**src/rtl/node_integrator.sv**
```systemverilog
// Serial node integrator: on each step, applies latched per-node forces to velocity (with damping)
// and then applies the new velocity to position, one node (both axes) per cycle.
module node_integrator #(
  parameter int unsigned NUM_NODES     = 10,
  parameter int unsigned POSITION_SIZE = 8,
  parameter int unsigned FORCE_SIZE    = 8,
  parameter int unsigned VEL_SIZE      = 8,
  parameter int unsigned FORCE_SHIFT   = 2,
  parameter int unsigned DAMP_SHIFT    = 3
) (
  input  logic                                          clk_in,
  input  logic                                          rst_in,
  input  logic [1:0][NUM_NODES-1:0][POSITION_SIZE-1:0] init_nodes_in,
  input  logic                                          begin_in,
  input  logic [1:0][NUM_NODES-1:0][FORCE_SIZE-1:0]    forces_in,
  output logic [1:0][NUM_NODES-1:0][POSITION_SIZE-1:0] nodes_out,
  output logic [1:0][NUM_NODES-1:0][VEL_SIZE-1:0]      vels_out,
  output logic                                          busy_out,
  output logic                                          result_out
);

  localparam int unsigned IdxW = (NUM_NODES > 1) ? $clog2(NUM_NODES) : 1;
  localparam int unsigned VW   = VEL_SIZE + 2;
  localparam int unsigned PW   = ((POSITION_SIZE > VEL_SIZE) ? POSITION_SIZE : VEL_SIZE) + 2;

  localparam logic signed [VW-1:0] VMax = VW'((2 ** (VEL_SIZE - 1)) - 1);
  localparam logic signed [VW-1:0] VMin = ~VMax;
  localparam logic signed [PW-1:0] PMax = PW'((2 ** (POSITION_SIZE - 1)) - 1);
  localparam logic signed [PW-1:0] PMin = ~PMax;
  localparam logic [IdxW-1:0]      LastIdx = IdxW'(NUM_NODES - 1);

  typedef enum logic [1:0] {StIdle, StUpdate, StDone} state_e;

  state_e                                        state_q, state_d;
  logic [IdxW-1:0]                               idx_q, idx_d;
  logic                                          latch;
  logic [1:0][NUM_NODES-1:0][FORCE_SIZE-1:0]    forces_q;
  logic [1:0][NUM_NODES-1:0][POSITION_SIZE-1:0] nodes_q;
  logic [1:0][NUM_NODES-1:0][VEL_SIZE-1:0]      vels_q;

  logic signed [FORCE_SIZE-1:0]    f_raw [2];
  logic signed [VW-1:0]            v_ext [2];
  logic signed [VW-1:0]            f_ext [2];
  logic signed [VW-1:0]            v_sum [2];
  logic signed [VEL_SIZE-1:0]      vn    [2];
  logic signed [PW-1:0]            p_sum [2];
  logic signed [POSITION_SIZE-1:0] pn    [2];

  always_comb begin
    state_d = state_q;
    idx_d   = idx_q;
    latch   = 1'b0;
    unique case (state_q)
      StIdle, StDone: begin
        if (begin_in) begin
          state_d = StUpdate;
          idx_d   = '0;
          latch   = 1'b1;
        end else begin
          state_d = StIdle;
        end
      end
      StUpdate: begin
        if (idx_q == LastIdx) state_d = StDone;
        else                  idx_d   = idx_q + 1'b1;
      end
      default: state_d = StIdle;
    endcase
  end

  // Only node[idx_q] is computed; the result is written back only while in StUpdate.
  always_comb begin
    for (int a = 0; a < 2; a++) begin
      f_raw[a] = $signed(forces_q[a][idx_q]);
      f_ext[a] = VW'(f_raw[a]);
      f_ext[a] = f_ext[a] >>> FORCE_SHIFT;
      v_ext[a] = VW'($signed(vels_q[a][idx_q]));
      v_sum[a] = v_ext[a] - (v_ext[a] >>> DAMP_SHIFT) + f_ext[a];
      if (v_sum[a] > VMax)      vn[a] = VMax[VEL_SIZE-1:0];
      else if (v_sum[a] < VMin) vn[a] = VMin[VEL_SIZE-1:0];
      else                      vn[a] = v_sum[a][VEL_SIZE-1:0];
      p_sum[a] = PW'($signed(nodes_q[a][idx_q])) + PW'(vn[a]);
      if (p_sum[a] > PMax)      pn[a] = PMax[POSITION_SIZE-1:0];
      else if (p_sum[a] < PMin) pn[a] = PMin[POSITION_SIZE-1:0];
      else                      pn[a] = p_sum[a][POSITION_SIZE-1:0];
    end
  end

  always_ff @(posedge clk_in) begin
    if (rst_in) begin
      state_q  <= StIdle;
      idx_q    <= '0;
      forces_q <= '0;
      nodes_q  <= init_nodes_in;
      vels_q   <= '0;
    end else begin
      state_q <= state_d;
      idx_q   <= idx_d;
      if (latch) forces_q <= forces_in;
      if (state_q == StUpdate) begin
        for (int a = 0; a < 2; a++) begin
          nodes_q[a][idx_q] <= pn[a];
          vels_q[a][idx_q]  <= vn[a];
        end
      end
    end
  end

  assign nodes_out  = nodes_q;
  assign vels_out   = vels_q;
  assign busy_out   = (state_q == StUpdate);
  assign result_out = (state_q == StDone);

endmodule

```
**config.mk**
```make
export PLATFORM = asap7
export DESIGN_NAME = node_integrator
export DESIGN_NICKNAME = d
export VERILOG_FILES = /design/src/rtl/node_integrator.sv
export SDC_FILE = /design/constraint.sdc
export NUM_CORES = 1
export LEC_CHECK = 0
export BUFFER_PORTS_ARGS = -buffer_cell BUFx2_ASAP7_75t_R
export CAP_MARGIN = 20
export CORE_MARGIN = 1
export CORE_UTILIZATION = 45
export CORNER = BC
export DETAILED_ROUTE_END_ITERATION = 8
export PLACE_DENSITY = 0.69
export SLEW_MARGIN = 20
export SYNTH_ARGS = -nofsm -noshare
export SYNTH_HDL_FRONTEND = slang
export SYNTH_SLANG_ARGS = --single-unit
```
**constraint.sdc**
```tcl
# times in ps, capacitances in fF
create_clock -name clk_in -period 1620 [get_ports clk_in]
set_clock_uncertainty 20 [all_clocks]
set_input_delay 243 -clock clk_in [delete_from_list [all_inputs] [get_ports clk_in]]
set_output_delay 243 -clock clk_in [all_outputs]
set_load 5 [all_outputs]
```
# == After elaboration in Yosys (flattened, before gate mapping) ==
# Index checks and enable logic that the tools add are counted.
# word_totals
out_inout_bits,322
inputBits,323
reg_bits,486
wordCells,127
# op_classes
addsub,7
eq_ne,6
n_reduce_logical,6
muxes,36
order_cmp,10
# op_table
operator,count
bitwise mux 80 bit,4
two-way mux 160 bit,2
binary-select mux 8 bit (select 4 bit),6
two-way mux 8 bit,15
demux 8 bit (select 4 bit),1
adder 9 x 6 -> 10 bit,2
"greater-than comparator 10 x 8 -> 1 bit, second input constant",2
"less-than comparator 10 x 8 -> 1 bit, second input constant",2
adder 8 x 8 -> 9 bit,2
"greater-than comparator 9 x 8 -> 1 bit, second input constant",2
"less-than comparator 9 x 8 -> 1 bit, second input constant",2
subtractor 8 x 5 -> 9 bit,2
two-way mux 4 bit,2
case mux 4 bit (2 select lines),1
"less-than comparator 4 x 5 -> 1 bit, second input constant",1
"adder 4 x 1 -> 4 bit, second input constant",1
"equality test 4 bit, second input constant",1
"greater-or-equal comparator 4 x 1 -> 1 bit, second input constant",1
"!= test 2 bit, second input constant",2
case mux 2 bit (2 select lines),1
nonzero test 2 bit,2
two-way mux 1 bit,3
AND reduction 3 bit,1
"equality test 2 x 1 -> 1 bit, second input constant",1
6 further kinds,6

# == Longest topological paths before layout ==
# Gate-level depths: netlist of the first run.
# logic_depth
ltp_word,14
depth_mapped,38
ltp_nobuf,29

# == Worst setup path after synthesis of the first run ==
# Ideal clock, no wire load.
# synth_timing
path_kind,register to register
startpoint,register idx_q[1]
endpoint,"register nodes_q, in the netlist nodes_out[104]"
setup_ps,12.9
t_arrival_ps,848.5
t_required_ps,1587.1
path_slack_ps,738.7
stages_incl_launch_ff,36
cell_sequence,DFFHQNx1 > BUFx6f > BUFx3 > BUFx2 > BUFx3 > BUFx3 > BUFx2 > BUFx2 > BUFx2 > BUFx2 > NOR2x1 > AO21x1 > AO21x1 > AO221x1 > FAx1 > INVx1 > FAx1 > INVx1 > FAx1 > MAJx2 > AO21x1 > OA21x2 > MAJx2 > OR5x1 > OA211x2 > OA222x2 > OR4x1 > AO211x2 > NAND2x1 > INVx1 > FAx1 > NAND2x1 > AND4x2 > AO21x1 > BUFx6f > AOI221x1
# synth_via
elab_chain_cells,14
word_cells_on_any_way,25
classes_between,add/sub: 3; order compare: 6; mux: 15; reduce/logical: 1
# synth_lines
item,line,source
from (decl),35,"logic [IdxW-1:0] idx_q, idx_d;"
from (signal assigned),98,idx_q <= idx_d;
binary-select mux 8 bit (select 4 bit),77,v_ext[a] = VW'($signed(vels_q[a][idx_q]));
two-way mux 8 bit (implied by the code),77,
subtractor 8 x 5 -> 9 bit,78,v_sum[a] = v_ext[a] - (v_ext[a] >>> DAMP_SHIFT) + f_ext[a];
adder 9 x 6 -> 10 bit,78,
less-than comparator 10 x 8 -> 1 bit,80,else if (v_sum[a] < VMin) vn[a] = VMin[VEL_SIZE-1:0];
two-way mux 8 bit,80,
two-way mux 8 bit,79,if (v_sum[a] > VMax) vn[a] = VMax[VEL_SIZE-1:0];
adder 8 x 8 -> 9 bit,82,p_sum[a] = PW'($signed(nodes_q[a][idx_q])) + PW'(vn[a]);
less-than comparator 9 x 8 -> 1 bit,84,else if (p_sum[a] < PMin) pn[a] = PMin[POSITION_SIZE-1:0];
two-way mux 8 bit,84,
two-way mux 8 bit,83,if (p_sum[a] > PMax) pn[a] = PMax[POSITION_SIZE-1:0];
bitwise mux 80 bit *,102,nodes_q[a][idx_q] <= pn[a];
two-way mux 160 bit *,100,if (state_q == StUpdate) begin
two-way mux 160 bit *,90,if (rst_in) begin
to (signal assigned),94,nodes_q <= init_nodes_in;
"to (signal, indexed assignment)",102,
to (decl),38,logic [1:0][NUM_NODES-1:0][POSITION_SIZE-1:0] nodes_q;
# Mark *: on every way between the ends. The rest lies on a longest branch, timed or not. The select of a mux whose other input is x is not followed.
# A chain may end at the register's enable or synchronous reset.

# == Final worst setup path of the first run ==
# Same ends and word-level chain as after synthesis.

==> results.md, run 1 <==
* First-pass DRT Iterations at 6
* First-pass GRT wire length at approximately 17000 um
* Vias in the first global route at between 20000 and 30000
* FF+latch area at ~130 um2
* CTS tree: done
* Detailed Place HPWL at about 9100 um
* Post-synthesis simple-gate area fraction at 0.194
* Worst setup EP type: flop
* Post-layout minimum cycle time at approximately 1100 ps
* CTS Sinks at roughly 450
* Seq/Total Area, Yosys at 0.356
* Worst setup path startpoint: idx_q[1]$_SDFFE_PP0P_
* Total number of vias at 31400
* Final Cycle Share at 0.660
* Mapped Area at roughly 370 um2
* Final hold violations at 0
* Rel. slew slack at 0.196
* H-tree depth at 1
* RSZ-0062 raised after global routing: no
* Clk buf depth at 3
* Num CTS Buffers at 25
* Total power at a little over 2 mW
* Pwr dens at 4970 nW/um2
* DRT iter0 DRCs at about 1000
* Post-CTS setup buffers at 0
* Placed Cells at roughly 3600
* Share of cells above drive strength 1 at 0.451
* Total Nets Final at 3724
* Crit path kind: flop to flop
* Main flop type after synthesis: DFFHQNx1
* Worst VDD drop at roughly 4500 uV
* CP startpoint kind: flop
* CTS root buf: BUFx8
* Io pins at between 600 and 700
* Gp weighted congestion at just over 0.6
* Wire per inst at about 3.4 um
* Biggest area consumer among synthesized cells: DFFHQNx1
* Yosys reg bits at 446
* Min-delay worst type: flop to flop
* LEAKAGE at around 270 nW
* Worst-Skew Late Latency at 77 ps
* Warnings from Yosys at 1
* Antenna-violating nets left at 0
* Largest net degree at the start of global routing at 171
* XOR/XNOR Fraction of Synth Area at 0.0159
* Ranking of synthesized cells by area: DFFHQNx1 (36%), OA211x2 (12%), NAND2x1 (9.2%)
* N_diodes at 0
* Clock-pin slew on the worst setup and hold paths at about 16 ps
* RR Endpoint: nodes_out[104]$_DFFE_PP_
* Cells after Synth at 2975
* Pin slew with the least headroom to its limit at between 200 and 300 ps
* WHS Path Cells at 1
* Critical Path RT at 1662 ps
* Max FO, Critical Path at 56
* Arrival @ worst endpoint at 1112 ps
* Post-Route Setup TNS at 0 ps
* WHS Endpoint: vels_out[57]$_SDFFE_PP0P_
* Die height at 30.5 um
* Fill count at between 4000 and 5000
* Core ar. at between 800 and 900 um2
* Die area at between 900 and 1000 um2
* Total GRT Usage at 0.154
* Num rows at roughly 110
* Synth cell types at 54
* Largest family of logic cells by synthesized area: compound AO/OA/AOI/OAI gates
* Multi-input gate area at slightly below 200 um2
* Syn nets at approximately 3300
* Max-cap viol count at 0
* Grt total ovfl at 0
* Initial Util at 0.453
* Share of flip-flops with an asynchronous set or reset at 0
* Status: finished clean
* Adder-Cell Fraction of Synth Area at 0.0169
* Die width at a little over 30 um
* Flop-to-flop setup slack at about 550 ps
* Remaining DRCs at 0
* Max-slew violation count at 0
* HP Start: vels_out[57]$_SDFFE_PP0P_
* Mean post-synth cell area at 0.123 um2
* Hold buffers post-CTS at 0
* Reg-to-reg startpoint: idx_q[1]$_SDFFE_PP0P_
* Post-Layout Cell Count at 3664
* Fin Hold WS at approximately 16 ps
* Port Buf Inserts at 604
* Compound-Gate Fraction of Synth Area at 0.314
* Post-CTS sizing at 0
* Final setup vio count at 0
* Reg2Reg Depth at 26
* Yosys top cell area share at 0.356
* Layout area overhead at 13.1%
* Achievable Freq at around 0.94 GHz
* DRT Wirelength at 12600 um
* Vias per Instance at 8.56
## per-stage QoR
step                setup WS, ps   util  area [um2]
global route                 518  0.513         414
detailed placement           567  0.497         401
global placement             576  0.495         400
finish                       551  0.513         414
CTS                          564  0.511         413
floorplan                    739      -         366
## cell usage after synthesis, types with 3 or more instances
library cell    n
AND3x1         52
OAI21x1        12
BUFx2         218
BUFx3          14
INVx2           5
AND4x1          3
AO21x1        116
OA222x2         6
OR5x1           3
AOI22x1         3
OA211x2       378
BUFx6f         11
NAND3x1         6
OR2x2          38
AOI221x1       25
OR3x1         196
INVx1         412
XOR2x2          7
BUFx4f          4
AO211x2         3
AND2x2         53
OA21x2        293
XNOR2x1         4
FAx1           18
XNOR2x2        25
OA22x2         10
DFFHQNx1      446
AO32x1         25
AOI21x1        14
NOR2x1         38
NAND2x1       383
AO221x1        25
MAJx2          19
OAI22x1        48
OR4x1          10
AO22x1         29
## cells in the final DEF (no fill, tap or decap), drive strengths merged, types with 12 or more instances in the layout
cell type,count
AO22,29
AOI221,25
OAI22,48
AND2,53
OAI21,12
INV,421
AO21,116
NOR2,39
FA,18
AOI21,14
AND3,53
MAJ,19
OA211,378
NAND2,385
AO32,25
AO221,26
XNOR2,29
OA21,293
OR2,38
BUF,672
OR3,197
DFFHQN,446
## layout make-up
cell class / instances / area share
Tap cell: 263 / 0.0185
Sequential cell: 446 / 0.315
Timing Repair Buffer: 629 / 0.116
Multi-Input combinational cell: 1861 / 0.478
Inverter: 420 / 0.0449
Clock inverter: 2 / 0.00109
Clock buffer: 43 / 0.0260
## where the power goes
| group | switching (mW) | internal, mW | leakage [nW] |
|---|---|---|---|
| sequential | 0.0229 | 0.462 | 70.4 |
| combinational | 0.764 | 0.461 | 186 |
| clock | 0.156 | 0.186 | 10.8 |
| total | 0.943 | 1.11 | 267 |
## metal layers
layer	vias to the layer above	track usage	wire length (um)	share of wire
M7	-	0	0	0
M6	0	0	0	0
M5	6	0.0242	363	0.029
M4	413	0.0767	2080	0.16
M3	2850	0.304	5810	0.46
M2	17100	0.349	4360	0.35
M1	11000	-	-	-
## logic make-up after synthesis
group / after synthesis
buffers and inverters: 668
AND/OR/NAND/NOR: 793
XOR/XNOR: 36
adder cells (fa/ha/maj): 37
flip-flops: 446
AO/OA/AOI/OAI: 995
## how the worst max path moves through the flow
stage / endpoint / slack, ps / cells after the start
3_3_place_gp: nodes_out[112]$_DFFE_PP_ / 576 / 26
4_1_cts: nodes_out[104]$_DFFE_PP_ / 564 / 26
3_5_place_dp: nodes_out[104]$_DFFE_PP_ / 567 / 26
6_report: nodes_out[104]$_DFFE_PP_ / 551 / 26
5_1_grt: nodes_out[104]$_DFFE_PP_ / 518 / 26
2_1_floorplan: nodes_out[104]$_DFFE_PP_ / 739 / 35
## registers in the layout (all words and copies together) (netlist names)
name and cells:
forces_q 120, idx_q 4, nodes_out 160, state_q 2, vels_out 160
## critical path: stages, from the launching register on
cell	delay (ps)
DFFHQNx3	96
INVx2	84
NAND2x1	82
OAI22x1	16
OR3x1	25
OA211x2	32
FAx1	28
INVx1	14
FAx1	26
INVx1	15
FAx1	27
MAJx2	27
AO21x1	16
OAI21x1	10
MAJx2	29
OR5x1	47
AO221x1	50
XNOR2x1	28
OR4x1	34
AO211x2	23
NAND2x1	11
INVx1	10
FAx1	135
NAND2x1	36
AND4x2	39
AO21x1	46
AOI221x1	25
Power figures use the tool's default switching activity.
==> run 2, diff against run 1 <==
Settings changed: PLACE_DENSITY 0.69 to 0.72.
Clock period 1620 ps to 875 ps, I/O delays scaled along.
==> results.md, run 2 (synthesis gave the netlist of run 1 again) <==
* Die height at 30.5 um (unchanged)
* Total Nets Final at 3745 (+0.56%)
* DRT iter0 DRCs at 916 (-8.6%)
* Arrival @ worst endpoint at 888 ps (-224 ps)
* Post-layout minimum cycle time at 838 ps (-232 ps)
* N_diodes at 0 (unchanged)
* Max-cap viol count at 0 (unchanged)
* Multi-input gate area at 198 um2 (about the same)
* Layout area overhead at 13.5%
* Failing checks: slew limit
* Routed wl M4 at 1960 um (-5.8%)
* Commonest non-fill, non-tap cell in the layout: BUFx2
* Final hold violations at 0 (unchanged)
* Share of cells above drive strength 1 at 0.455 (+0.00411)
* CTS tree: done
* Detailed Place HPWL at 9160 um (+1.0%)
* Core ar. at 807 um2 (unchanged)
* Worst VDD drop at 7640 uV (+71%)
* First-pass GRT wire length at 17300 um (about the same)
* Grt total ovfl at 0 (unchanged)
* Initial Util at 0.453 (unchanged)
* Pwr dens at 9200 nW/um2 (+85%)
* Gp weighted congestion at 0.621 (+2.1%)
* Max FO, Critical Path at 28 (-50%)
* Die width at 30.5 um (unchanged)
* Wire per inst at 3.41 um (-0.94%)
* Core Util, Final at 0.515 (+0.00208)
* Achievable Freq at 1.19 GHz (+28%)
* Status: finished, violations left
* Worst-Skew Late Latency at 80 ps (+2 ps)
* Port Buf Inserts at 604 (unchanged)
* M2 WL at 4390 um (+0.76%)
* CTS Sinks at 446 (unchanged)
* Clock-pin slew on the worst setup and hold paths at 16 ps (about the same)
* Vias per Instance at 8.58 (+0.28%)
* Pin slew with the least headroom to its limit at 380 ps (+122 ps)
* Min-delay worst type: flop to flop
* First-pass DRT Iterations at 4 (-2)
* Crit path kind: flop to flop
* RSZ-0062 raised after global routing: no
* Antenna-violating nets left at 0 (unchanged)
* Most frequent cells in the layout: BUFx2 (607), DFFHQNx1 (444), INVx1 (411)
* DRT Wirelength at 12600 um (-0.34%)
* LEAKAGE at 270 nW (+0.88%)
* CP startpoint kind: flop
* Max-slew violation count at 72 (+72)
* Remaining DRCs at 0 (unchanged)
* Total power at 3.82 mW (+86%)
* Worst setup EP type: flop
* Total GRT Usage at 0.154 (-0.000159)
* Io pins at 645 (unchanged)
* Num CTS Buffers at 25 (unchanged)
* Critical Path RT at 925 ps (-738 ps)
* Rel. slew slack at -0.186 (-0.383)
* H-tree depth at 1 (unchanged)
* Post-Route Setup TNS at 0 ps (unchanged)
* Fill count at 4376 (-1.3%)
* Clk buf depth at 3 (unchanged)
* Routed wl M3 at 5750 um (-0.95%)
* Die area at 931 um2 (unchanged)
* Final setup vio count at 0 (unchanged)
* Final Cycle Share at 0.957 (+0.297)
* Num rows at 105 (unchanged)
* Largest net degree at the start of global routing at 159 (-7.0%)
* Vias in the first global route at 26600 (+1.6%)
* FF+latch area at 130 um2 (unchanged)
* CTS root buf: BUFx8
* Total number of vias at 31600 (+0.88%)
[run 2: cell types whose count changed in the layout (fill, tap and decap cells not counted), sizes merged]
cell  before  now
BUF      672  691
INV      421  424
[run 2: cell type report]
| cell class | instances | area share |
|---|---|---|
| Clock buffer | 41 | 0.0248 |
| Clock inverter | 5 | 0.00214 |
| Inverter | 420 | 0.0447 |
| Multi-Input combinational cell | 1861 | 0.477 |
| Sequential cell | 446 | 0.313 |
| Tap cell | 263 | 0.0185 |
| Timing Repair Buffer | 650 | 0.120 |
[run 2: what timing repair did]
action,in CTS,in global routing
resized for setup,0,1
hold buffers,0,0
endpoints found under the setup margin,0,23
setup buffers,0,2
[run 2: path summary, 6_finish.rpt]
| path | slack [ps] | cells past startpoint | from | to |
|---|---|---|---|---|
| hold / removal | 16 | 1 | vels_out[55]$_SDFFE_PP0P_ | vels_out[55]$_SDFFE_PP0P_ |
| setup reg to reg | 37 | 25 | idx_q[1]$_SDFFE_PP0P_ | nodes_out[3]$_DFFE_PP_ |
| setup / recovery | 37 | 25 | idx_q[1]$_SDFFE_PP0P_ | nodes_out[3]$_DFFE_PP_ |
| hold reg to reg | 16 | 1 | vels_out[55]$_SDFFE_PP0P_ | vels_out[55]$_SDFFE_PP0P_ |
[run 2: through the flow]
step	setup slack [ps]	hold WS (ps)	instance area, um2	cells
after global routing	13.0	16.8	415	3686
after detailed placement	13.7	15.4	403	3637
after global placement	20.7	15.4	402	3629
after floorplan	5.09	14.5	366	2975
after CTS	10.9	15.9	415	3683
final	37.2	15.8	415	3686
[run 2: critical path: stages (launching register included)]
cell and delay [ps]:
DFFHQNx3 63, BUFx6f 23, BUFx6f 27, NOR2x1 16, AO21x1 18, AO32x1 23, OR3x2 35, INVx4 14
FAx1 69, MAJx2 40, MAJx2 21, AOI21x1 17, INVx1 8, OR4x1 55, NAND2x2 34, INVx3 16
AND2x2 23, OAI21x1 31, OA211x2 30, AO211x2 28, INVx1 11, FAx1 42, AND2x2 37, OR3x1 24
OA211x2 38, OA21x2 25
[run 2: routing by layer]
layer,up-vias,GRT usage,part of all wire
M3,2893,0.302,0.46
M4,434,0.0622,0.16
M5,4,0.0312,0.037
M7,-,0,0
M2,17300,0.358,0.35
M6,0,0,0
M1,11100,-,-
[run 2: where the power goes]
group          internal [mW]  switching [mW]  total (mW)
sequential             0.856          0.0396       0.895
combinational          0.876            1.42        2.29
clock                  0.334           0.296       0.630
total                   2.07            1.75        3.82
==> run 3, diff against run 2 <==
Settings changed: RECOVER_POWER set to 25, TNS_END_PERCENT set to 30.
==> results.md, run 3 (synthesis gave the netlist of run 1 again) <==
* Final hold violations at 0 (unchanged)
* CTS Sinks at 446 (unchanged)
* Die area at 931 um2 (unchanged)
* Final Cycle Share at 0.966 (+0.00811)
* Max-slew violation count at 182 (+150%)
* CTS tree: done
* RR Endpoint: nodes_out[128]$_DFFE_PP_
* Switching share of total power at 0.458 (-0.000910)
* Max-cap viol count at 2 (+2)
* Vias in the first global route at 26600 (unchanged)
* Clk buf depth at 3 (unchanged)
* Achievable Freq at 1.18 GHz (-0.84%)
* Num rows at 105 (unchanged)
* Remaining DRCs at 0 (unchanged)
* Initial Util at 0.453 (unchanged)
* Post-Route Setup TNS at 0 ps (unchanged)
* Total number of vias at 31800 (+0.52%)
* P_sw at 1.75 mW (-0.29%)
* Io pins at 645 (unchanged)
* Die height at 30.5 um (unchanged)
* Antenna-violating nets left at 0 (unchanged)
* First-pass GRT wire length at 17300 um (unchanged)
* Grt total ovfl at 0 (unchanged)
* M4 usage at 0.0622 (unchanged)
* Min-delay worst type: flop to flop
* CTS root buf: BUFx8
* DRT iter0 DRCs at 928 (+1.3%)
* Clk pwr share at 0.165 (about the same)
* LEAKAGE at 270 nW (about the same)
* WHS Path Cells at 1 (unchanged)
* Flop-to-flop setup slack at 30 ps (-7 ps)
* Largest net degree at the start of global routing at 159 (unchanged)
* DRT Wirelength at 12600 um (about the same)
* Most used routing layer: M2
* Flop pwr share at 0.235 (about the same)
* Placed Cells at 3637 (unchanged)
* CP startpoint kind: flop
* Arrival @ worst endpoint at 887 ps (about the same)
* WHS Endpoint: vels_out[55]$_SDFFE_PP0P_
* Critical Path RT at 917 ps (-8 ps)
* Most frequent CP cell: FAx1
* Worst-Skew Late Latency at 79 ps (about the same)
* Vias per Instance at 8.63 (+0.52%)
* GR Layer Usage M2 at 0.358 (unchanged)
* Max FO, Critical Path at 13 (-54%)
* Internal cell power at 2.07 mW (about the same)
* Crit path kind: flop to flop
* Status: finished, violations left
* N_diodes at 0 (unchanged)
* Total power at 3.82 mW (about the same)
* Core ar. at 807 um2 (unchanged)
* HP Start: vels_out[55]$_SDFFE_PP0P_
* Pin slew with the least headroom to its limit at 557 ps (+178 ps)
* Most frequent cells in the layout: BUFx2 (609), DFFHQNx1 (444), INVx1 (412)
* Gp weighted congestion at 0.621 (unchanged)
* Detailed Place HPWL at 9160 um (unchanged)
* First-pass DRT Iterations at 6 (+2)
* Reg-to-reg startpoint: idx_q[0]$_SDFFE_PP0P_
* Post-layout minimum cycle time at 845 ps (+7.09 ps)
* RSZ-0062 raised after global routing: no
* Failing checks: capacitance limit, slew limit
* H-tree depth at 1 (unchanged)
* Num CTS Buffers at 25 (unchanged)
* Reg2Reg Depth at 27 (+8.0%)
* Clock-pin slew on the worst setup and hold paths at 16 ps (about the same)
* Commonest non-fill, non-tap cell in the layout: BUFx2
* Final setup vio count at 0 (unchanged)
* Total GRT Usage at 0.154 (unchanged)
* Layout area overhead at 13.5% (about the same)
* Gate power share at 0.600 (about the same)
* Worst VDD drop at 7610 uV (-0.28%)
* Hold buffers post-CTS at 0 (unchanged)
* M3 usage at 0.302 (unchanged)
* Share of cells above drive strength 1 at 0.455 (-0.000584)
* Pwr dens at 9200 nW/um2 (about the same)
* Die width at 30.5 um (unchanged)
* Worst setup EP type: flop
* Total Nets Final at 3745 (unchanged)
* Max stage delay on crit path at 58 ps (-12 ps)
* Port Buf Inserts at 604 (unchanged)
* Wire per inst at 3.41 um (about the same)
* Rel. slew slack at -0.742 (-0.555)
* Worst path slowest cell: OR3x1
* Post-Layout Cell Count at 3686 (unchanged)
[run 3: through the flow]
stage          hold WS (ps)  worst slack, ps  cell area (um2)   util
3_3_place_gp           15.4             20.7              402  0.498
3_5_place_dp           15.4             13.7              403  0.500
2_1_floorplan          14.5             5.09              366      -
5_1_grt                16.8             13.0              415  0.514
6_report               15.6             30.1              415  0.514
4_1_cts                15.9             10.9              415  0.514
[run 3: worst max-delay path by stage]
stage	startpoint	end	slack, ps
final	idx_q[0]$_SDFFE_PP0P_	nodes_out[128]$_DFFE_PP_	30
after global routing	idx_q[0]$_SDFFE_PP0P_	nodes_out[96]$_DFFE_PP_	13
after CTS	idx_q[0]$_SDFFE_PP0P_	nodes_out[152]$_DFFE_PP_	11
after detailed placement	idx_q[0]$_SDFFE_PP0P_	nodes_out[112]$_DFFE_PP_	14
after global placement	idx_q[0]$_SDFFE_PP0P_	nodes_out[112]$_DFFE_PP_	21
after floorplan	idx_q[1]$_SDFFE_PP0P_	nodes_out[104]$_DFFE_PP_	5
[run 3: power groups by stage]
stage	clock, mW	combinational [mW]	sequential (mW)
finish	0.631	2.29	0.895
detailed placement	0	2.23	0.920
global route	0.652	2.35	0.897
global placement	0	2.22	0.920
floorplan	0	2.02	0.916
CTS	0.630	2.23	0.896
[run 3: what timing repair did]
action / 4_1_cts / 5_1_grt
setup endpoints to repair: 0 / 23
endpoints found under the hold margin: 0 / 0
setup buffers: 0 / 2
resized for setup: 0 / 1
[run 3: area by class of cell]
class / instances / area [um2]
Fill cell: 4380 / 392
Multi-Input combinational cell: 1861 / 198
Sequential cell: 446 / 130
Timing Repair Buffer: 650 / 49.7
Inverter: 420 / 18.5
Clock buffer: 41 / 10.3
Tap cell: 263 / 7.67
Clock inverter: 5 / 0.889
[run 3: critical path: cells and delay by family, from the launching register on]
| family | cells | cell delay [ps] |
|---|---|---|
| compound gates | 8 | 224 |
| xor+xnor | 1 | 28 |
| fa+ha+maj | 6 | 173 |
| buf+inv | 5 | 79 |
| flops | 1 | 50 |
| simple gates | 7 | 247 |
[run 3: routing by layer]
layer / wire, um / share of wire
M2: 4420 / 0.35
M6: 1 / 0.000080
M3: 5760 / 0.46
M4: 1940 / 0.15
M5: 450 / 0.036
M7: 0 / 0
